This run uses the IHP SG13G2 PDK with a modified .lib file. The gates' delay, capacitance and power values were changed, so the results differ from those of the original IHP SG13G2. The other PDK files (.lef, .gds, wire RC) are unchanged.

==> src/rtl/mem_bus_pkg.sv <==
// Shared constants and state encoding for the memory bus arbiter.
package mem_bus_pkg;

    localparam int unsigned NUM_REQ = 3;
    localparam int unsigned ID_W    = $clog2(NUM_REQ);

    // Requester slots on the shared interconnect
    localparam int unsigned REQ_ICACHE = 0;
    localparam int unsigned REQ_DCACHE = 1;
    localparam int unsigned REQ_IO     = 2;

    typedef enum logic [1:0] {
        IDLE    = 2'd0,
        OWNED   = 2'd1,
        RELEASE = 2'd2
    } arb_state_e;

endpackage

==> src/rtl/mem_bus_arbiter_if.sv <==
// Requester/memory side signals of the shared memory bus.
// master: requesters plus memory return path; slave: the arbiter.
interface mem_bus_arbiter_if #(
    parameter int unsigned NUM_REQ = 3,
    parameter int unsigned ADDR_W  = 32
);
    localparam int unsigned ID_W = (NUM_REQ > 1) ? $clog2(NUM_REQ) : 1;

    logic [NUM_REQ-1:0]        req;
    logic [NUM_REQ-1:0]        done;
    logic [NUM_REQ*ADDR_W-1:0] req_addr;
    logic [NUM_REQ-1:0]        req_rd_wr;
    logic [NUM_REQ-1:0]        req_en;
    logic [NUM_REQ-1:0]        grant;
    logic [NUM_REQ-1:0]        rsp_valid;
    logic [ADDR_W-1:0]         bus_addr;
    logic                      bus_rd_wr;
    logic                      bus_en;
    logic                      bus_data_valid;
    logic                      bus_busy;
    logic [ID_W-1:0]           owner_id;
    logic                      timeout_err;

    modport master (
        output req, done, req_addr, req_rd_wr, req_en, bus_data_valid,
        input  grant, rsp_valid, bus_addr, bus_rd_wr, bus_en, bus_busy, owner_id, timeout_err
    );

    modport slave (
        input  req, done, req_addr, req_rd_wr, req_en, bus_data_valid,
        output grant, rsp_valid, bus_addr, bus_rd_wr, bus_en, bus_busy, owner_id, timeout_err
    );

endinterface

==> src/rtl/rr_pick.sv <==
// Combinational round-robin picker: first set request at or above rr_ptr, with wrap.
module rr_pick #(
    parameter int unsigned NUM_REQ = 3,
    parameter int unsigned ID_W    = 2
) (
    input  logic [NUM_REQ-1:0] req,
    input  logic [ID_W-1:0]    rr_ptr,
    output logic [NUM_REQ-1:0] gnt_onehot,
    output logic [ID_W-1:0]    gnt_id,
    output logic               any
);

    int unsigned idx;

    // Scan NUM_REQ slots starting at rr_ptr; the first hit wins
    always_comb begin
        gnt_onehot = '0;
        gnt_id     = '0;
        any        = 1'b0;
        idx        = 0;
        for (int unsigned k = 0; k < NUM_REQ; k++) begin
            idx = 32'(rr_ptr) + k;
            if (idx >= NUM_REQ) begin
                idx = idx - NUM_REQ;
            end
            if (!any && req[idx[ID_W-1:0]]) begin
                any                        = 1'b1;
                gnt_id                     = idx[ID_W-1:0];
                gnt_onehot[idx[ID_W-1:0]] = 1'b1;
            end
        end
    end

endmodule

==> src/rtl/mem_bus_arbiter.sv <==
// Round-robin owner of the shared memory interconnect. One requester holds the bus
// for a whole line transfer; its command is muxed out and return beats go to it only.
// A hold watchdog forces a hung owner off the bus.
module mem_bus_arbiter #(
    parameter int unsigned NUM_REQ  = mem_bus_pkg::NUM_REQ,
    parameter int unsigned ADDR_W   = 32,
    parameter int unsigned MAX_HOLD = 64
) (
    input logic              clk,
    input logic              reset,
    mem_bus_arbiter_if.slave bus
);
    import mem_bus_pkg::*;

    localparam int unsigned ID_W      = (NUM_REQ > 1) ? $clog2(NUM_REQ) : 1;
    localparam int unsigned CNT_RAW   = $clog2(MAX_HOLD + 1);
    localparam int unsigned CNT_W     = (CNT_RAW > 0) ? CNT_RAW : 1;
    localparam int unsigned HOLD_LAST = (MAX_HOLD == 0) ? 0 : MAX_HOLD - 1;

    arb_state_e         state_q, state_d;
    logic [NUM_REQ-1:0] grant_q, grant_d;
    logic [ID_W-1:0]    owner_q, owner_d;
    logic [ID_W-1:0]    rr_ptr_q, rr_ptr_d;
    logic [CNT_W-1:0]   hold_q, hold_d;
    logic               timeout_q, timeout_d;
    logic [ADDR_W-1:0]  addr_q, addr_d;
    logic               rd_wr_q, rd_wr_d;

    logic [NUM_REQ-1:0] pick_onehot;
    logic [ID_W-1:0]    pick_id;
    logic               pick_any;

    logic [ADDR_W-1:0]  own_addr;
    logic               own_rd_wr;
    logic               own_en;
    logic               own_req;
    logic               own_done;
    logic               wd_hit;
    logic [ID_W-1:0]    next_ptr;

    rr_pick #(
        .NUM_REQ(NUM_REQ),
        .ID_W   (ID_W)
    ) u_rr_pick (
        .req       (bus.req),
        .rr_ptr    (rr_ptr_q),
        .gnt_onehot(pick_onehot),
        .gnt_id    (pick_id),
        .any       (pick_any)
    );

    // Select the current owner's command and handshake lines
    always_comb begin
        own_addr  = '0;
        own_rd_wr = 1'b0;
        own_en    = 1'b0;
        own_req   = 1'b0;
        own_done  = 1'b0;
        for (int unsigned i = 0; i < NUM_REQ; i++) begin
            if (owner_q == ID_W'(i)) begin
                own_addr  = bus.req_addr[i*ADDR_W +: ADDR_W];
                own_rd_wr = bus.req_rd_wr[i];
                own_en    = bus.req_en[i];
                own_req   = bus.req[i];
                own_done  = bus.done[i];
            end
        end
    end

    assign wd_hit   = (MAX_HOLD != 0) && (hold_q == CNT_W'(HOLD_LAST));
    // Owner drops to lowest priority for the next arbitration
    assign next_ptr = (owner_q == ID_W'(NUM_REQ - 1)) ? '0 : owner_q + ID_W'(1);

    // Next-state logic: arbitration, hold watchdog and release bookkeeping
    always_comb begin
        state_d   = state_q;
        grant_d   = grant_q;
        owner_d   = owner_q;
        rr_ptr_d  = rr_ptr_q;
        hold_d    = hold_q;
        timeout_d = 1'b0;
        addr_d    = addr_q;
        rd_wr_d   = rd_wr_q;
        unique case (state_q)
            IDLE, RELEASE: begin
                grant_d = '0;
                hold_d  = '0;
                if (pick_any) begin
                    grant_d = pick_onehot;
                    owner_d = pick_id;
                    state_d = OWNED;
                end else begin
                    state_d = IDLE;
                end
            end
            OWNED: begin
                addr_d  = own_addr;
                rd_wr_d = own_rd_wr;
                hold_d  = hold_q + CNT_W'(1);
                // done and abandon take precedence over the watchdog
                if (own_done || !own_req || wd_hit) begin
                    timeout_d = !own_done && own_req;
                    state_d   = RELEASE;
                    grant_d   = '0;
                    hold_d    = '0;
                    rr_ptr_d  = next_ptr;
                end
            end
            default: begin
                state_d = IDLE;
                grant_d = '0;
            end
        endcase
    end

    // State and bookkeeping registers
    always_ff @(posedge clk or posedge reset) begin
        if (reset) begin
            state_q   <= IDLE;
            grant_q   <= '0;
            owner_q   <= '0;
            rr_ptr_q  <= '0;
            hold_q    <= '0;
            timeout_q <= 1'b0;
            addr_q    <= '0;
            rd_wr_q   <= 1'b0;
        end else begin
            state_q   <= state_d;
            grant_q   <= grant_d;
            owner_q   <= owner_d;
            rr_ptr_q  <= rr_ptr_d;
            hold_q    <= hold_d;
            timeout_q <= timeout_d;
            addr_q    <= addr_d;
            rd_wr_q   <= rd_wr_d;
        end
    end

    assign bus.grant       = grant_q;
    assign bus.rsp_valid   = grant_q & {NUM_REQ{bus.bus_data_valid}};
    assign bus.bus_addr    = (state_q == OWNED) ? own_addr : addr_q;
    assign bus.bus_rd_wr   = (state_q == OWNED) ? own_rd_wr : rd_wr_q;
    assign bus.bus_en      = (state_q == OWNED) && own_en;
    assign bus.bus_busy    = (state_q == OWNED);
    assign bus.owner_id    = owner_q;
    assign bus.timeout_err = timeout_q;

endmodule
==> src/flat_wrapper.sv <==
// flat-port wrapper written by rule: the top's interface ports become plain ports
module mem_bus_arbiter_flat import mem_bus_pkg::*;
#(
    parameter int unsigned NUM_REQ  = mem_bus_pkg::NUM_REQ,
    parameter int unsigned ADDR_W   = 32,
    parameter int unsigned MAX_HOLD = 64
)
  (clk, reset, bus_req, bus_done, bus_req_addr, bus_req_rd_wr, bus_req_en, bus_bus_data_valid, bus_grant, bus_rsp_valid, bus_bus_addr, bus_bus_rd_wr, bus_bus_en, bus_bus_busy, bus_owner_id, bus_timeout_err);
  mem_bus_arbiter_if #(.NUM_REQ(NUM_REQ), .ADDR_W(ADDR_W)) bus_i ();
  input logic clk;
  input logic reset;
  input wire logic [$bits(bus_i.req)-1:0] bus_req;
  input wire logic [$bits(bus_i.done)-1:0] bus_done;
  input wire logic [$bits(bus_i.req_addr)-1:0] bus_req_addr;
  input wire logic [$bits(bus_i.req_rd_wr)-1:0] bus_req_rd_wr;
  input wire logic [$bits(bus_i.req_en)-1:0] bus_req_en;
  input wire logic [$bits(bus_i.bus_data_valid)-1:0] bus_bus_data_valid;
  output wire logic [$bits(bus_i.grant)-1:0] bus_grant;
  output wire logic [$bits(bus_i.rsp_valid)-1:0] bus_rsp_valid;
  output wire logic [$bits(bus_i.bus_addr)-1:0] bus_bus_addr;
  output wire logic [$bits(bus_i.bus_rd_wr)-1:0] bus_bus_rd_wr;
  output wire logic [$bits(bus_i.bus_en)-1:0] bus_bus_en;
  output wire logic [$bits(bus_i.bus_busy)-1:0] bus_bus_busy;
  output wire logic [$bits(bus_i.owner_id)-1:0] bus_owner_id;
  output wire logic [$bits(bus_i.timeout_err)-1:0] bus_timeout_err;
  assign bus_i.req = bus_req;
  assign bus_i.done = bus_done;
  assign bus_i.req_addr = bus_req_addr;
  assign bus_i.req_rd_wr = bus_req_rd_wr;
  assign bus_i.req_en = bus_req_en;
  assign bus_i.bus_data_valid = bus_bus_data_valid;
  assign bus_grant = bus_i.grant;
  assign bus_rsp_valid = bus_i.rsp_valid;
  assign bus_bus_addr = bus_i.bus_addr;
  assign bus_bus_rd_wr = bus_i.bus_rd_wr;
  assign bus_bus_en = bus_i.bus_en;
  assign bus_bus_busy = bus_i.bus_busy;
  assign bus_owner_id = bus_i.owner_id;
  assign bus_timeout_err = bus_i.timeout_err;
  mem_bus_arbiter #(.NUM_REQ(NUM_REQ), .ADDR_W(ADDR_W), .MAX_HOLD(MAX_HOLD)) u_core (.clk(clk), .reset(reset), .bus(bus_i));
endmodule
==> config.mk <==
export PLATFORM = ihp-sg13g2
export DESIGN_NAME = mem_bus_arbiter_flat
export DESIGN_NICKNAME = d
export VERILOG_FILES = /design/src/rtl/mem_bus_pkg.sv /design/src/rtl/mem_bus_arbiter_if.sv /design/src/rtl/rr_pick.sv /design/src/rtl/mem_bus_arbiter.sv /design/src/flat_wrapper.sv
export SDC_FILE = /design/constraint.sdc
export NUM_CORES = 1
export LEC_CHECK = 0
export ABC_AREA = 1
export BUFFER_PORTS_ARGS = -buffer_cell sg13g2_buf_2
export CORE_MARGIN = 25
export CORE_UTILIZATION = 44
export CTS_CLUSTER_SIZE = 4
export DETAILED_ROUTE_END_ITERATION = 7
export GPL_TIMING_DRIVEN = 0
export LIB_FILES = /design/modified/sg13g2_stdcell_typ_1p20V_25C.lib
export PLACE_DENSITY_LB_ADDON = 0.12
export SYNTH_ARGS = -nofsm -noshare
export SYNTH_HDL_FRONTEND = slang
export SYNTH_HIERARCHICAL = 1
export SYNTH_SLANG_ARGS = --single-unit
==> constraint.sdc <==
create_clock -name clk -period 1.43 [get_ports clk]
set_input_delay 0.0715 -clock clk [delete_from_list [all_inputs] [get_ports clk]]
set_output_delay 0.0715 -clock clk [all_outputs]
set_load 0.01 [all_outputs]
==> ihp-sg13g2_excerpts/config.mk <==
# Excerpt of ihp-sg13g2/config.mk
# A value set with ?= is a default, which the design's own settings replace.
export DONT_USE_CELLS += \
sg13g2_lgcp_1 \
sg13g2_sighold \
sg13g2_slgcp_1 \
sg13g2_dfrbp_2
export MIN_ROUTING_LAYER    ?= Metal2
export MAX_ROUTING_LAYER    ?= Metal5
==> ihp-sg13g2_excerpts/tech.lef <==
# Excerpt of ihp-sg13g2/lef/sg13g2_tech.lef
LAYER Metal2
  TYPE ROUTING ;
  DIRECTION VERTICAL ;
  PITCH 0.48 ;
  WIDTH 0.20 ;
END Metal2
LAYER Metal3
  TYPE ROUTING ;
  DIRECTION HORIZONTAL ;
  PITCH 0.42 ;
  WIDTH 0.20 ;
END Metal3
LAYER Metal4
  TYPE ROUTING ;
  DIRECTION VERTICAL ;
  PITCH 0.48 ;
  WIDTH 0.20 ;
END Metal4
LAYER Metal5
  TYPE ROUTING ;
  DIRECTION HORIZONTAL ;
  PITCH 0.42 ;
  WIDTH 0.20 ;
END Metal5
# Excerpt of ihp-sg13g2/lef/sg13g2_stdcell.lef
SITE CoreSite
  CLASS CORE ;
  SIZE 0.48 BY 3.78 ;
END CoreSite
==> ihp-sg13g2_excerpts/setRC.tcl <==
# Excerpt of ihp-sg13g2/setRC.tcl
# kohm/um and pF/um, for estimates until the routed wires are extracted.
set_layer_rc -layer Metal2 -resistance 2.53519E-03 -capacitance 1.69121E-04
set_layer_rc -layer Metal3 -resistance 1.54329E-03 -capacitance 1.82832E-04
set_layer_rc -layer Metal4 -resistance 6.31424E-04 -capacitance 1.66454E-04
set_layer_rc -layer Metal5 -resistance 6.84051E-04 -capacitance 8.57431E-05
set_wire_rc -signal -resistance 2.07259E-03 -capacitance 1.73072E-04
set_wire_rc -clock -resistance 2.48603E-03 -capacitance 1.44812E-04
==> ihp-sg13g2_excerpts/modified/cells.lib <==
/* modified .lib: these are not the original PDK's values */
/* An excerpt, not the whole library; the values are the modified ones that the flow read. Cells:
   for some kinds of gate, the type with the most instances after synthesis of the first run. Some
   cells of the worst setup path after synthesis of the first run are included. Some of that path's
   arcs have their delay table, with only the index points near the path's slews and loads. Where
   several tables fit an arc's edges, the slowest sets its delay; tables that set no delay on this
   path are left out. Further tables are examples, with their first few index points only. Other
   cells, attributes and tables are omitted. */
/* /design/modified/sg13g2_stdcell_typ_1p20V_25C.lib (modified) */
library (sg13g2_stdcell_typ_1p20V_25C) {
  delay_model : table_lookup;
  capacitive_load_unit (1,pf);
  leakage_power_unit : "1pW";
  time_unit : "1ns";
  voltage_unit : "1V";
  input_threshold_pct_fall : 50;
  input_threshold_pct_rise : 50;
  nom_voltage : 1.2;
  output_threshold_pct_fall : 50;
  output_threshold_pct_rise : 50;
  slew_lower_threshold_pct_fall : 20;
  slew_lower_threshold_pct_rise : 20;
  slew_upper_threshold_pct_fall : 80;
  slew_upper_threshold_pct_rise : 80;
  power_lut_template (POWER_7x7ds1) {
    variable_1 : input_transition_time;
    variable_2 : total_output_net_capacitance;
  }
  lu_table_template (TIMING_DELAY_7x7ds1) {
    variable_1 : input_net_transition;
    variable_2 : total_output_net_capacitance;
  }
  power_lut_template (passive_POWER_7x1ds1) {
    variable_1 : input_transition_time;
  }
  cell (sg13g2_a21oi_1) {
    area : 9.072;
    cell_leakage_power : 76.6996;
    pin (Y) {
      direction : "output";
      function : "!((A1*A2)+B1)";
      max_capacitance : 0.3;
      timing () {
        related_pin : "A1";
        timing_sense : negative_unate;
        timing_type : combinational;
        cell_rise (TIMING_DELAY_7x7ds1) {
          index_1 ("0.0186, 0.0966");
          index_2 ("0.001, 0.0234, 0.039");
          values ( \
            "0.091944, 0.350258, 0.526723", \
            "0.14239, 0.413878, 0.591173" \
          );
        }
      }
    }
    pin (A1) {
      direction : "input";
      capacitance : 0.00213988;
    }
    pin (A2) {
      direction : "input";
      capacitance : 0.00216514;
    }
    pin (B1) {
      direction : "input";
      capacitance : 0.00204359;
    }
  }
  cell (sg13g2_buf_2) {
    area : 9.072;
    cell_leakage_power : 241.455;
    pin (X) {
      direction : "output";
      function : "A";
      max_capacitance : 0.6;
      timing () {
        related_pin : "A";
        timing_sense : positive_unate;
        timing_type : combinational;
        cell_fall (TIMING_DELAY_7x7ds1) {
          index_1 ("0.0186, 0.0966, 0.174");
          index_2 ("0.001, 0.0468, 0.078");
          values ( \
            "0.0842458, 0.169144, 0.217634", \
            "0.134314, 0.221006, 0.269613", \
            "0.167231, 0.256552, 0.305371" \
          );
        }
      }
    }
    pin (A) {
      direction : "input";
      capacitance : 0.00217399;
    }
  }
  cell (sg13g2_dfrbpq_1) {
    area : 48.9888;
    cell_leakage_power : 627.935;
    pin (Q) {
      direction : "output";
      function : "IQ";
      max_capacitance : 0.3;
      timing () {
        related_pin : "CLK";
        timing_sense : non_unate;
        timing_type : rising_edge;
        cell_rise (TIMING_DELAY_7x7ds1) {
          index_1 ("0.0186, 0.0966, 0.174");
          index_2 ("0.0234, 0.039");
          values ( \
            "0.405447, 0.484716", \
            "0.475255, 0.554735", \
            "0.522008, 0.601468" \
          );
        }
      }
    }
    pin (CLK) {
      direction : "input";
      capacitance : 0.00180029;
      internal_power () {
        rise_power (passive_POWER_7x1ds1) {
          index_1 ("0.0186, 0.0966, 0.174");
          values ( \
            "0.00938978, 0.00906142, 0.00908386" \
          );
        }
      }
    }
    pin (D) {
      direction : "input";
      capacitance : 0.000922753;
    }
    pin (RESET_B) {
      direction : "input";
      capacitance : 0.00330633;
    }
    ff (IQ,IQN) {
      clear : "RESET_B'";
      clocked_on : "CLK";
      next_state : "D";
    }
  }
  cell (sg13g2_inv_1) {
    area : 5.4432;
    cell_leakage_power : 45.9923;
    pin (Y) {
      direction : "output";
      function : "!(A)";
      max_capacitance : 0.3;
      timing () {
        related_pin : "A";
        timing_sense : negative_unate;
        timing_type : combinational;
        cell_fall (TIMING_DELAY_7x7ds1) {
          index_1 ("0.0966, 0.174");
          index_2 ("0.001, 0.0234");
          values ( \
            "0.0468274, 0.139063", \
            "0.05948, 0.179236" \
          );
        }
      }
    }
    pin (A) {
      direction : "input";
      capacitance : 0.00243733;
    }
  }
  cell (sg13g2_nand2_1) {
    area : 7.2576;
    cell_leakage_power : 73.9335;
    pin (Y) {
      direction : "output";
      function : "!(A*B)";
      max_capacitance : 0.3;
      timing () {
        related_pin : "A";
        timing_sense : negative_unate;
        timing_type : combinational;
        cell_rise (TIMING_DELAY_7x7ds1) {
          index_1 ("0.0186, 0.0966, 0.174");
          index_2 ("0.001, 0.0234");
          values ( \
            "0.0281703, 0.107707", \
            "0.0541949, 0.160596", \
            "0.0671823, 0.202502" \
          );
        }
      }
      internal_power () {
        related_pin : "B";
        rise_power (POWER_7x7ds1) {
          index_1 ("0.0186, 0.0966");
          index_2 ("0.001, 0.0234");
          values ( \
            "0.00126598, 0.00136173", \
            "0.00116697, 0.00127338" \
          );
        }
      }
    }
    pin (A) {
      direction : "input";
      capacitance : 0.00251076;
    }
    pin (B) {
      direction : "input";
      capacitance : 0.00259096;
    }
  }
  cell (sg13g2_nand4_1) {
    area : 10.8864;
    pin (Y) {
      direction : "output";
      function : "!(A*B*C*D)";
      max_capacitance : 0.3;
      timing () {
        related_pin : "A";
        timing_sense : negative_unate;
        timing_type : combinational;
        cell_fall (TIMING_DELAY_7x7ds1) {
          index_1 ("0.0186, 0.0966");
          index_2 ("0.001, 0.0234, 0.039");
          values ( \
            "0.0708563, 0.2929, 0.444807", \
            "0.103272, 0.334181, 0.486657" \
          );
        }
      }
    }
    pin (A) {
      direction : "input";
      capacitance : 0.0024978;
    }
    pin (B) {
      direction : "input";
      capacitance : 0.002619;
    }
    pin (C) {
      direction : "input";
      capacitance : 0.00263529;
    }
    pin (D) {
      direction : "input";
      capacitance : 0.00260943;
    }
  }
  cell (sg13g2_nor2_2) {
    area : 10.8864;
    cell_leakage_power : 104.492;
    pin (Y) {
      direction : "output";
      function : "!(A+B)";
      max_capacitance : 0.3;
      timing () {
        related_pin : "A";
        timing_sense : negative_unate;
        timing_type : combinational;
        cell_fall (TIMING_DELAY_7x7ds1) {
          index_1 ("0.174, 0.3294");
          index_2 ("0.001, 0.0234");
          values ( \
            "0.124916, 0.23718", \
            "0.162647, 0.317865" \
          );
        }
      }
    }
    pin (A) {
      direction : "input";
      capacitance : 0.00423642;
    }
    pin (B) {
      direction : "input";
      capacitance : 0.00409115;
    }
  }
  cell (sg13g2_o21ai_1) {
    area : 9.072;
    cell_leakage_power : 77.2504;
    pin (Y) {
      direction : "output";
      function : "!((A1+A2)*B1)";
      max_capacitance : 0.3;
      timing () {
        related_pin : "B1";
        timing_sense : negative_unate;
        timing_type : combinational;
        when : "(!A1 * A2)";
        cell_rise (TIMING_DELAY_7x7ds1) {
          index_1 ("0.0186, 0.0966");
          index_2 ("0.001, 0.0234");
          values ( \
            "0.0469182, 0.185915", \
            "0.0894857, 0.263588" \
          );
        }
      }
      internal_power () {
        related_pin : "B1";
        rise_power (POWER_7x7ds1) {
          index_1 ("0.0186, 0.0966");
          index_2 ("0.001, 0.0234");
          values ( \
            "0.00188149, 0.00245205", \
            "0.0017111, 0.00218983" \
          );
        }
      }
    }
    pin (A1) {
      direction : "input";
      capacitance : 0.00232637;
    }
    pin (A2) {
      direction : "input";
      capacitance : 0.00230501;
    }
    pin (B1) {
      direction : "input";
      capacitance : 0.00221464;
    }
  }
  cell (sg13g2_xnor2_1) {
    area : 14.5152;
    cell_leakage_power : 118.808;
    pin (Y) {
      direction : "output";
      function : "!(A^B)";
      max_capacitance : 0.3;
      timing () {
        related_pin : "A";
        timing_sense : non_unate;
        timing_type : combinational;
        cell_rise (TIMING_DELAY_7x7ds1) {
          index_1 ("0.0186, 0.0966");
          index_2 ("0.001, 0.0234");
          values ( \
            "0.0902975, 0.309449", \
            "0.136017, 0.362848" \
          );
        }
      }
    }
    pin (A) {
      direction : "input";
      capacitance : 0.004385;
    }
    pin (B) {
      direction : "input";
      capacitance : 0.00396888;
    }
  }
}
(results with the modified .lib)
# Word level (Yosys, flattened, before mapping)
# Cells that the tools add are included.
# Widths: inputs -> output; s select.
[totals]
out_inout_bits = 44
inputBits = 111
regBits = 50
[op_classes]
reduce_logical = 19
addsub = 7
eq_ne = 6
bitwise = 3
n_mux = 52
magnitude_cmp = 9
[ops]
columns = ["op", "n"]
rows = [
  ["$mux 32", 4],
  ["$mux 1", 25],
  ["$mux 2", 8],
  ["$mux 3", 5],
  ["$pmux 7 s2", 1],
  ["$lt 2x3->1 const B", 3],
  ["$add 7x1->7 const B", 1],
  ["$eq 7x6->1 const B", 1],
  ["$logic_and 1x1->1", 7],
  ["$mux 7", 1],
  ["$bmux 1 s2", 3],
  ["$demux 1 s2", 3],
  ["$ge 2x1->1 const B", 3],
  ["$ge 3x2->1 const B", 2],
  ["$or 3x3->3", 2],
  ["$pmux 3 s2", 1],
  ["$sub 2x2->2 const B", 3],
  ["$eq 2x1->1 const B", 2],
  ["$eq 2x2->1 const B", 2],
  ["$logic_not 1->1", 4],
  ["$logic_not 2->1", 2],
  ["$pmux 2 s2", 1],
  ["$reduce_and 2->1", 2],
  ["$add 2x1->3 const B", 1],
  ["other kinds (8)", 9],
]

# Longest topological paths before layout
# Gate-level depths: netlist of the first run.
[depth]
word_depth = 13
mapped_depth = 13
ltp_nobuf = 12

# Modules after synthesis
# Netlist of the first run, hierarchy kept.
[by_module_without_submodules]
columns = ["mod", "cells_each", "instances", "area_each_um2"]
rows = [
  ["mem_bus_arbiter", 387, 1, 5181.9],
  ["rr_pick", 45, 1, 388.3],
]

# Worst setup path after synthesis of the first run
# OpenSTA, ideal clock, no wires.
[synth_timing]
kind = "register to register"
start = "register u_core.owner_q[1] (netlist: u_core/bus.owner_id[1])"
end = "register u_core.addr_q[27]"
path_stages_with_launch = 8
slack_ns = -0.025
setup_ns = 0.251
t_required_ns = 1.179
t_arrival_ns = 1.205
n_path_buf = 2
period_less_slack_ns = 1.455
path_cell_list = "dfrbpq_1 nor2_2 buf_2 buf_2 nand2_1 nand4_1 o21ai_1 inv_1"
[synth_between]
elab_chain_len = 5
elab_cells_between_ends = 7
cone_classes = "2 x eq/ne; 4 x mux; 1 x reduce/logical"
[synth_lines]
columns = ["element", "line", "source"]
rows = [
  ["start: declaration", "mem_bus_arbiter.sv:22", "logic [ID_W-1:0] owner_q, owner_d;"],
  ["start signal: assignment", "mem_bus_arbiter.sv:130", "owner_q <= owner_d;"],
  ["$logic_not 2->1", "mem_bus_arbiter.sv:60", "if (owner_q == ID_W'(i)) begin"],
  ["$mux 32 (2 in a row)", "mem_bus_arbiter.sv:60", ""],
  ["$mux 32 *", "mem_bus_arbiter.sv:60", ""],
  ["$mux 32 *", "-", ""],
  ["via bus_bus_addr[27]", "flat_wrapper.sv:20", "output wire logic [$bits(bus_i.bus_addr)-1:0] bus_bus_addr;"],
  ["end signal: assignment", "mem_bus_arbiter.sv:134", "addr_q <= addr_d;"],
  ["end: declaration", "mem_bus_arbiter.sv:26", "logic [ADDR_W-1:0] addr_q, addr_d;"],
]
# The timed path passes the listed nets; every way through them passes the cells marked *.
# A chain may end at the register's enable or synchronous reset.

# Worst setup path in the final report of the first run
[layout_timing]
start = "register u_core.owner_q[1] (netlist: u_core/bus.owner_id[1])"
end = "output port bus_bus_addr[12]"
[layout_between]
elab_chain_len = 5
elab_cells_between_ends = 7
cone_classes = "2 x eq/ne; 4 x mux; 1 x reduce/logical"
[layout_lines]
columns = ["element", "line", "source"]
rows = [
  ["$logic_not 2->1", "mem_bus_arbiter.sv:60", ""],
  ["$mux 32 (2 in a row)", "mem_bus_arbiter.sv:60", ""],
  ["$mux 32 *", "mem_bus_arbiter.sv:60", ""],
  ["$mux 32 *", "mem_bus_arbiter.sv:141", "assign bus.bus_addr = (state_q == OWNED) ? own_addr : addr_q;"],
  ["end: declaration", "flat_wrapper.sv:20", ""],
]
# Mark *: on every way between the ends. The rest lies on a longest branch, timed or not.

# Cells and area after synthesis of the first run, for the excerpt's cell types
[synth_cells_by_type]
columns = ["cell", "n", "total_area_um2"]
rows = [
  ["nand2_1", 130, 943.5],
  ["inv_1", 75, 408.2],
  ["o21ai_1", 55, 499.0],
  ["dfrbpq_1", 50, 2449.4],
  ["nand4_1", 27, 293.9],
  ["buf_2", 10, 90.7],
  ["xnor2_1", 3, 43.5],
  ["nor2_2", 2, 21.8],
  ["a21oi_1", 1, 9.1],
  ["other types (11)", 79, 811.0],
  ["all cells", 432, 5570.2],
]

# Worst setup path after synthesis of the first run, arc by arc
# OpenSTA, ideal clock, no wires.
[synth_launch]
kind = "register to register"
launch_clock_arrival_ns = 0.0000
[synth_arcs]
columns = ["cell", "arc", "edges", "input_transition_ns", "load_cap_pF", "cell_delay_ns"]
rows = [
  ["dfrbpq_1", "CLK -> Q", "rise -> rise", 0.0000, 0.0248, 0.3959],
  ["nor2_2", "A -> Y", "rise -> fall", 0.1990, 0.0021, 0.1370],
  ["buf_2", "A -> X", "fall -> fall", 0.0884, 0.0236, 0.1718],
  ["buf_2", "A -> X", "fall -> fall", 0.0691, 0.0248, 0.1614],
  ["nand2_1", "A -> Y", "fall -> rise", 0.0707, 0.0025, 0.0522],
  ["nand4_1", "A -> Y", "rise -> fall", 0.0392, 0.0022, 0.0910],
  ["o21ai_1", "B1 -> Y", "fall -> rise", 0.0821, 0.0025, 0.0926],
  ["inv_1", "A -> Y", "rise -> fall", 0.1435, 0.0109, 0.1028],
]
[synth_path_end]
t_arrival_ns = 1.2047
t_required_ns = 1.1792
slack_ns = -0.0255

(results with the modified .lib)
==> results of run 1 <==
## cell usage after synthesis (all sizes together)
| master | count | area share, % |
|---|---|---|
| xnor2 | 3 | 0.78 |
| nand3 | 34 | 5.5 |
| nand2 | 138 | 19 |
| a21oi | 1 | 0.16 |
| xor2 | 2 | 0.52 |
| nor2 | 2 | 0.39 |
| inv | 84 | 8.7 |
| buf | 21 | 4.5 |
| dfrbpq | 50 | 44 |
| nand3b | 1 | 0.23 |
| o21ai | 55 | 9.0 |
| nand4 | 27 | 5.3 |
| nand2b | 14 | 2.5 |
## cells by family (layout without fill, tap and decap cells)
kind of cell | after synthesis | in the layout
and+or+nand+nor | 216 | 216
DFF | 50 | 50
buffers and inverters | 105 | 352
AOI/OAI and AO/OA | 56 | 56
xor gates and xnor gates | 5 | 5
## registers in the layout, indices dropped and copies added, names as in the netlist
| signal | flops |
|---|---|
| u_core/addr_q | 32 |
| u_core/hold_q | 7 |
| u_core/bus.grant | 3 |
| u_core/bus.owner_id | 2 |
| u_core/rr_ptr_q | 2 |
| u_core/state_q | 2 |
| u_core/bus.timeout_err | 1 |
| u_core/rd_wr_q | 1 |
## worst paths after layout
check | startpoint | endpoint | slack [ns] | cells past startpoint
min in group asynchronous | reset | u_core/addr_q[26] | 0.39 | 3
setup / recovery | u_core/bus.owner_id[1] | bus_bus_addr[12] | -0.50 | 8
setup reg to reg | u_core/bus.owner_id[0] | u_core/addr_q[17] | -0.38 | 11
hold / removal | bus_req_addr[0] | u_core/addr_q[0] | 0.15 | 5
max in group asynchronous | reset | u_core/bus.grant[0] | 0.65 | 4
hold reg to reg | u_core/bus.grant[2] | u_core/bus.grant[2] | 0.53 | 2
## stage by stage
step / setup slack, ns / setup TNS, ns / cell area, um2 / util (%) / total power (uW)
finish: -0.501 / -19.76 / 8440 / 68.8 / 7020
global route: -0.669 / -30.68 / 8440 / 68.8 / 7500
CTS: -0.487 / -19.26 / 8240 / 67.2 / 6870
detailed placement: -0.410 / -23.71 / 7170 / 58.5 / 5390
global placement: -0.389 / -23.25 / 6970 / 56.9 / 5190
floorplan: 0.0567 / 0 / 5580 / - / 3990
## routing by layer
metal   global-route usage [%]  up-vias  wire (um)
Metal1                       -     1887          -
Metal2                    22.7     1606       9270
Metal3                    13.2       88       7620
Metal4                       0        0        542
Metal5                       0        -          0
## worst max-delay path: cells and delay by family (launching register included)
family | cells | cell delay, ns
buf+inv | 5 | 0.65
simple gates | 1 | 0.11
flops | 1 | 0.40
compound gates | 2 | 0.36
## layout make-up
class	instances	area, um2	area share (%)
multi-input cells	277	2500	29.7
flip-flops and latches	50	2470	29.3
repair buffers	231	2370	28.1
inverters	84	512	6.06
plain buffers	21	405	4.79
clock buffers	16	181	2.15
## power breakdown
part,internal (uW),switching [uW]
combinational,2010,2000
sequential,2310,143
clock,287,274
## what timing repair did
item                       in CTS  in global routing
resized for setup              96                 19
pin swaps                      17                 23
setup endpoints to repair      84                 84
setup buffers                  36                 19
==> metrics.csv, run 1 <==
stage,metric,value,unit
flow_run,drv_cap,0,
sta,worstMarginPinSlew,0.260,ns
sta,whs,0.150,ns
route,drcViolationCount,0,
worst_hold_path,worstHoldPathType,in2reg,
final_layout,syn2layout_area_growth,51.5,%
clock_network,clkSlewWorstSetupHoldPaths,0.07,ns
route,ant_nets,0,
clock_network,h-tree-depth,3,
critical_path,cp-start-kind,register,
power,p_leak,0.305,uW
floorplanning,core-area,0.0123,mm2
logic_synthesis,synth_xor_area_share,1.30,%
final_layout,layout_commonest_cell,buf_2,
global_routing,antenna_found_initial,0,
clock_network,root_buffer,buf_4,
place,dp.cells,613,
sta,timing.final.crit_share,135,%
power,powerDensity,832,mW/mm2
sta,fmax,0.518,GHz
critical_path,cp_max_fo,8,
critical_path,max_stage_delay,0.40,ns
critical_path,crit_required,1.36,ns
logic_synthesis,yosys.area_share.simple,32.4,%
floorplanning,rows,29,
global_routing,groute.usage.overall,8.70,%
sta,rsz0062_at_grt,true,
route,wl,17400,um
sta,layout_min_cycle_time,1.93,ns
logic_synthesis,syn-cell-area,0.00557,mm2
logic_synthesis,synth_warnings,5,
route,vias,3581,
sta,fin_ws,-0.501,ns
final_layout,n_antenna_cell,0,
route,drtIter0Drc,223,
clock_network,postCtsHoldBufs,0,
clock_network,worstSkewPairLatency,0.34,ns
floorplanning,die_width,163,um
logic_synthesis,syn_inst,432,
logic_synthesis,synth_nets,543,
logic_synthesis,synth_mux_area_share,0,%
critical_path,path_cells,"buf_2, nand2_2, buf_8, buf_16, o21ai_1, o21ai_1, inv_1, buf_8",
critical_path,endpoint_kind,output pin,
final_layout,layout.nets,785,
final_layout,final_cells,679,
floorplanning,die-height,163,um
logic_synthesis,yosysUniqueCellTypes,20,
logic_synthesis,synth-compound-area-share,9.12,%
route,avgRoutedWirePerCell,25.7,um
status,violations,negative setup slack,
route,via_per_inst,5.27,
clock_network,cts.sinks,50,
final_layout,nFillCells,630,
floorplanning,start_util,45.4,%
place,dpl.hpwl,13600,um
global_routing,grt-ovfl-total,0,
clock_network,clockBufferDepth,2,
route,drt_pre_antenna_iters,4,
place,gp_congestion,0.582,
global_routing,grt_pass1_wl,25100,um
sta,slew_headroom,89.6,%
clock_network,cts_inserted_buffers,9,
critical_path,crit_arrival,1.86,ns
sta,fanout_violations,0,
sta,setup_viol,84,
floorplanning,num_io_pins,155,
global_routing,grt_pass1_vias,3499,
power,ir_worst_vdd,35100,uV
global_routing,grt_max_degree,9,
floorplanning,taps,0,
final_layout,final_cell_mix,"buf_2 (159), nand2_1 (99), inv_1 (70)",
status,status,"finished, violations left",
logic_synthesis,synth_seq_area_share,44.0,%
floorplanning,die_area,0.0264,mm2
clock_network,cts_tree,done,
sta,slew_violations,0,
sta,hold_viol,0,
logic_synthesis,syn_avg_cell_area,12.9,um2
critical_path,cpMaxStageDelayCell,dfrbpq_2,
logic_synthesis,synth_comb_area_leader,simple AND/OR/NAND/NOR gates,
final_layout,post_route_cells_drive_above_1_share,39.6,%
critical_path,worstSetupPathType,reg2out,
place,io_buffer_count,154,
logic_synthesis,yosys_register_bits,50,
sta,skew,0.00971,ns
Power figures use the tool's default switching activity.
==> run 2, diff against run 1 <==
Settings changed: CORE_UTILIZATION 44 to 30, PLACE_DENSITY set to 0.66, PLACE_DENSITY_LB_ADDON 0.12 to unset.
(results with the modified .lib)
==> run 2 against run 1 <==
Net effect:
- the flow still finishes with violations (negative setup slack)
- die area grew 31%
- critical path depth rose by 5
- combinational power increased by 17%
- non-clock buffer count did not move
- first-iteration DRC count shrank 47%
- worst setup slack improved by 0.030 ns
- largest cell class unchanged
- final cell count unchanged
- clock power is essentially flat
- via count down 0.64%
- critical path type is now reg2reg
- register-to-register slack got worse by 0.09 ns
==> metrics.csv, run 2 (synthesis gave the netlist of run 1 again) <==
stage,metric,value,unit,change
place,dp.cells,613,,unchanged
clock_network,cts.sinks,50,,unchanged
flow_run,drv_cap,0,,unchanged
final_layout,post_route_cells_drive_above_1_share,40.8,%,+1.2 points
clock_network,clockBufferDepth,2,,unchanged
sta,rsz0062_at_grt,true,,
final_layout,final_cells,679,,unchanged
final_layout,final_cell_mix,"buf_2 (151), nand2_1 (96), inv_1 (71)",,
final_layout,largest_register_ffs,32,,unchanged
critical_path,cp_max_fo,8,,unchanged
place,gp_congestion,0.597,,+2.6%
sta,timing.final.crit_share,133,%,-2.1 points
sta,slew_violations,0,,unchanged
sta,hold_viol,0,,unchanged
status,violations,negative setup slack,,
sta,worstMarginPinSlew,0.269,ns,+0.00862 ns
power,power_frac_seq,31.7,%,-3.2 points
floorplanning,die_width,186,um,+15%
clock_network,root_buffer,buf_4,,
power,power_switching,2510,uW,+3.8%
power,p_clk_share,7.3,%,-0.7 points
critical_path,crit_required,1.54,ns,+0.18 ns
sta,fmax,0.526,GHz,+1.6%
power,p_int,5210,uW,+13%
final_layout,layout_commonest_cell,buf_2,,
clock_network,h-tree-depth,3,,unchanged
clock_network,clkSlewWorstSetupHoldPaths,0.07,ns,about the same
global_routing,grt_pass1_vias,3716,,+6.2%
sta,skew,0.00828,ns,-0.00143 ns
power,swShare,32.5,%,-1.9 points
floorplanning,rows,35,,+21%
floorplanning,die_area,0.0347,mm2,+31%
floorplanning,num_io_pins,155,,unchanged
route,drtIter0Drc,119,,-47%
global_routing,grt_max_degree,9,,unchanged
global_routing,grt-ovfl-total,0,,unchanged
route,drcViolationCount,0,,unchanged
floorplanning,start_util,31.1,%,-14 points
power,p_leak,0.611,uW,+100%
worst_hold_path,worstHoldPathType,in2reg,,
final_layout,n_antenna_cell,0,,unchanged
route,wl,18200,um,+4.7%
sta,slew_headroom,89.3,%,-0.34 points
route,via_per_inst,5.24,,-0.64%
critical_path,crit_arrival,2.01,ns,+0.15 ns
route,drt_pre_antenna_iters,4,,unchanged
global_routing,antenna_found_initial,0,,unchanged
sta,setup_tns,-22.23,ns,-2.48 ns
final_layout,syn2layout_area_growth,58.4,%,
floorplanning,die-height,186,um,+15%
power,combPwrFrac,61.0,%,+3.9 points
clock_network,cts_tree,done,,
critical_path,endpoint_kind,register,,
power,powerDensity,874,mW/mm2,+5.1%
sta,layout_min_cycle_time,1.90,ns,-0.0300 ns
route,vias,3558,,-0.64%
floorplanning,taps,0,,unchanged
critical_path,worstSetupPathType,reg2reg,,
worst_hold_path,holdPathStages,5,,unchanged
clock_network,cts_inserted_buffers,9,,unchanged
route,ant_nets,0,,unchanged
power,ir_worst_vdd,15300,uV,-56%
final_layout,layout.nets,785,,unchanged
clock_network,worstSkewPairLatency,0.32,ns,-0.02 ns
sta,fin_ws,-0.471,ns,+0.0300 ns
sta,fanout_violations,0,,unchanged
final_layout,regMostFlops,u_core/addr_q,,
place,io_buffer_count,154,,unchanged
floorplanning,core-area,0.0179,mm2,+46%
status,status,"finished, violations left",,
route,avgRoutedWirePerCell,26.9,um,+4.7%
place,dpl.hpwl,14400,um,+5.8%
critical_path,cp-start-kind,register,,
global_routing,groute.usage.overall,6.94,%,-1.8 points
critical_path,reg2reg_depth,13,,+2
global_routing,grt_pass1_wl,26200,um,+4.6%
sta,setup_viol,84,,unchanged
==> run 2: metrics by stage <==
stage / area (um2) / hold slack [ns] / utilization, % / total power (uW) / worst slack [ns]
detailed placement: 7170 / 0.421 / 40.0 / 5420 / -0.386
global placement: 6970 / 0.422 / 38.9 / 5220 / -0.439
floorplan: 5580 / 0.219 / - / 3990 / 0.0567
finish: 8830 / 0.174 / 49.3 / 7710 / -0.471
CTS: 8000 / 0.156 / 44.7 / 6740 / -0.453
global route: 8830 / 0.164 / 49.3 / 8260 / -0.608
==> run 2: power groups by stage <==
| stage | Combinational [uW] | Clock (uW) | Sequential, uW |
|---|---|---|---|
| floorplan | 1550 | 0 | 2440 |
| global placement | 2750 | 0 | 2470 |
| detailed placement | 2940 | 0 | 2470 |
| CTS | 3710 | 585 | 2450 |
| global route | 5150 | 638 | 2480 |
| finish | 4700 | 562 | 2450 |
==> run 2: critical path: stages, from the launching register on <==
cell	delay [ns]
dfrbpq_2	0.40
buf_8	0.14
buf_8	0.10
buf_8	0.10
buf_8	0.10
nand3_1	0.05
nand3_1	0.12
inv_2	0.07
nand3_1	0.13
inv_2	0.09
buf_8	0.13
buf_16	0.10
nand3_1	0.10
nand2_1	0.07
==> run 2: layout make-up <==
| cell class | instances | area, um2 |
|---|---|---|
| fill | 1089 | 9080 |
| timing repair buffer | 231 | 2770 |
| multi-input combinational | 277 | 2510 |
| sequential | 50 | 2460 |
| inverter | 84 | 506 |
| buffer | 21 | 392 |
| clock buffer | 16 | 181 |
==> run 2: repair_timing <==
action                                  in CTS  in global routing
pin swaps                                   11                 27
hold endpoints to repair                     0                  0
resized for setup                           69                 78
endpoints found under the setup margin      85                 85
hold buffers                                 0                  0
setup buffers                               32                 32
cloned                                       0                  0
==> run 2: metal layers <==
metal	wire length, um	track usage, %	vias to the layer above
Metal1	-	-	1893
Metal2	9310	16.3	1588
Metal3	8450	11.9	77
Metal4	481	0	0
Metal5	0	0	-
==> run 2: worst paths after layout <==
kind                                         from                  to  slack [ns]
max reg2reg                u_core/bus.owner_id[0]    u_core/hold_q[2]       -0.47
min reg2reg                      u_core/hold_q[6]    u_core/hold_q[6]        0.53
min in group asynchronous                   reset  u_core/rr_ptr_q[0]        0.48
min                              bus_req_addr[45]   u_core/addr_q[13]        0.17
max                        u_core/bus.owner_id[0]    u_core/hold_q[2]       -0.47
max in group asynchronous                   reset   u_core/addr_q[15]        0.46
==> run 3, diff against run 2 <==
Settings changed: CELL_PAD_IN_SITES_DETAIL_PLACEMENT set to 0, CELL_PAD_IN_SITES_GLOBAL_PLACEMENT set to 1, PLACE_DENSITY 0.66 to 0.84.
(results with the modified .lib)
==> run 3 against run 2 <==
Net effect:
- the flow still finishes with violations (negative setup slack)
- worst hold slack worse by 0.0062 ns
- count of clock-buffer cells in the layout unchanged
- register-to-register slack better by 0.13 ns
- final cell count up 0.44%
- core utilization down 1.9 points
- global-route usage down 0.18 points
- design area down 3.9%
- first-iteration DRC count up 59%
- combinational power down 10%
- power down 6.3%
- sequential power about the same
- critical path type is now reg2out
==> metrics.csv, run 3 (synthesis gave the netlist of run 1 again) <==
stage,metric,value,unit,change
power,power,7230,uW,-6.3%
critical_path,r2r-start,u_core/bus.owner_id[0],,
critical_path,crit_required,1.36,ns,-0.18 ns
place,dpl.hpwl,14100,um,-2.2%
critical_path,cp-start-kind,register,,
sta,fanout_violations,0,,unchanged
critical_path,cpMaxStageDelayCell,dfrbpq_2,,
floorplanning,num_io_pins,155,,unchanged
route,ant_nets,0,,unchanged
worst_hold_path,whs_endpoint,u_core/addr_q[21],,
clock_network,cts.sinks,50,,unchanged
critical_path,cp_max_fo,8,,unchanged
global_routing,grt-ovfl-total,0,,unchanged
sta,slew_headroom,89.9,%,+0.61 points
final_layout,post_route_cells_drive_above_1_share,37.1,%,-3.7 points
route,drtIter0Drc,189,,+59%
critical_path,cpMostUsedCell,buf_8,,
sta,fmax,0.519,GHz,-1.2%
route,avgRoutedWirePerCell,25.8,um,-3.9%
sta,setup_viol,84,,unchanged
global_routing,grt_max_degree,9,,unchanged
flow_run,drv_cap,0,,unchanged
critical_path,reg2reg_depth,9,,-4
critical_path,worstSetupPathType,reg2out,,
power,ir_worst_vdd,32000,uV,+110%
route,drt_pre_antenna_iters,4,,unchanged
sta,worstMarginPinSlew,0.253,ns,-0.0154 ns
route,drcViolationCount,0,,unchanged
critical_path,crit_arrival,1.85,ns,-0.16 ns
place,io_buffer_count,154,,unchanged
global_routing,antenna_found_initial,0,,unchanged
critical_path,reg2reg_setup_slack,-0.34,ns,+0.13 ns
route,via_per_inst,5.18,,-1.1%
clock_network,cts_inserted_buffers,9,,unchanged
critical_path,max_stage_delay,0.42,ns,+0.02 ns
route,drt-metal2-wl,9300,um,-0.12%
sta,rsz0062_at_grt,true,,
floorplanning,die-height,186,um,unchanged
power,p_leak,0.617,uW,+1.0%
final_layout,nFillCells,1094,,+0.46%
final_layout,regArea,0.00246,mm2,about the same
floorplanning,rows,35,,unchanged
final_layout,syn2layout_area_growth,52.3,%,
worst_hold_path,worstHoldStart,bus_req_addr[21],,
floorplanning,taps,0,,unchanged
clock_network,clockBufferDepth,2,,unchanged
floorplanning,die_area,0.0347,mm2,unchanged
status,status,"finished, violations left",,
status,violations,negative setup slack,,
sta,hold_viol,0,,unchanged
place,gp_congestion,0.591,,-0.92%
clock_network,root_buffer,buf_4,,
final_layout,layout.nets,788,,+0.38%
floorplanning,core-area,0.0179,mm2,unchanged
clock_network,cts_tree,done,,
final_layout,layout_commonest_cell,buf_2,,
worst_hold_path,holdPathStages,5,,unchanged
sta,setup_tns,-21.82,ns,+0.414 ns
clock_network,worstSkewPairLatency,0.33,ns,about the same
critical_path,endpoint_kind,output pin,,
critical_path,path_cells,"inv_2, nand2_2, inv_4, buf_8, buf_4, nand2_1, nand4_1, o21ai_1, inv_1, buf_8",,
clock_network,clkSlewWorstSetupHoldPaths,0.06,ns,about the same
global_routing,grt_pass1_wl,25500,um,-2.9%
sta,slew_violations,0,,unchanged
worst_hold_path,worstHoldPathType,in2reg,,
sta,timing.final.crit_share,135,%,+1.7 points
final_layout,largest_register_ffs,32,,unchanged
clock_network,postCtsHoldBufs,0,,unchanged
power,powerDensity,852,mW/mm2,-2.5%
sta,skew,0.0103,ns,+0.00197 ns
critical_path,r2r_end,u_core/addr_q[7],,
final_layout,regMostFlops,u_core/addr_q,,
route,metal4_length,322,um,-33%
sta,fin_ws,-0.495,ns,-0.0239 ns
route,wl,17600,um,-3.5%
route,wl_metal3,7990,um,-5.5%
critical_path,critPathLaunch,u_core/bus.owner_id[0],,
global_routing,groute.usage.overall,6.76,%,-0.18 points
final_layout,multi_input_area,0.00247,mm2,-1.7%
floorplanning,die_width,186,um,unchanged
floorplanning,start_util,31.1,%,unchanged
clock_network,h-tree-depth,3,,unchanged
final_layout,n_antenna_cell,0,,unchanged
sta,layout_min_cycle_time,1.93,ns,+0.0239 ns
final_layout,final_cell_mix,"buf_2 (156), nand2_1 (106), buf_1 (71), inv_1 (71), o21ai_1 (55)",,
global_routing,grt_pass1_vias,3556,,-4.3%
route,vias,3535,,-0.65%
## run 3: changes by cell type in the layout (fill, tap and decap cells not counted), sizes merged
cell,delta
buf,+3
## run 3: how the worst max path moves through the flow
stage	end	slack (ns)	depth (start not counted)
6_report	bus_bus_addr[5]	-0.50	10
5_1_grt	bus_bus_addr[7]	-0.71	8
4_1_cts	bus_bus_addr[7]	-0.48	8
3_5_place_dp	u_core/addr_q[30]	-0.44	8
3_3_place_gp	u_core/bus.owner_id[0]	-0.38	2
2_1_floorplan	u_core/addr_q[27]	0.06	7
## run 3: metrics by stage
stage	hold slack, ns	setup WS [ns]	util (%)	cell area [um2]	std cells
after CTS	0.148	-0.480	46.4	8310	669
after detailed placement	0.426	-0.436	40.0	7160	612
after global placement	0.414	-0.381	38.9	6970	586
after floorplan	0.219	0.0567	-	5580	432
final	0.167	-0.495	47.4	8480	682
after global routing	0.155	-0.706	47.4	8480	682
## run 3: cell type report
type,count,share of cell area [%]
inverters,84,5.93
plain buffers,21,4.86
multi-input cells,277,29.2
repair buffers,234,29.0
flip-flops and latches,50,29.0
clock buffers,16,2.14
## run 3: routing by layer
metal   part of all wire [%]  vias up  track usage [%]
Metal2                    53     1550             16.5
Metal3                    45       86             11.1
Metal4                   1.8        0                0
Metal1                     -     1899                -
Metal5                     0        -                0
## run 3: what timing repair did
action / in CTS / in global routing
setup buffers: 44 / 20
gates resized for setup: 87 / 13
pin swaps: 18 / 21
cloned: 0 / 0
setup endpoints to repair: 84 / 84
hold endpoints to repair: 0 / 0
## run 3: where the power goes
group / internal [uW] / total, uW / switching (uW)
registers: 2300 / 2440 / 140
logic: 2210 / 4220 / 2010
clock network: 287 / 560 / 272
## run 3: critical path: cells and delay by family (launching register included)
family / cells / cell delay, ns
AND/OR/NAND/NOR: 3 / 0.30
AO/OA/AOI/OAI: 1 / 0.12
flip-flops: 1 / 0.42
buffers and inverters: 6 / 0.68
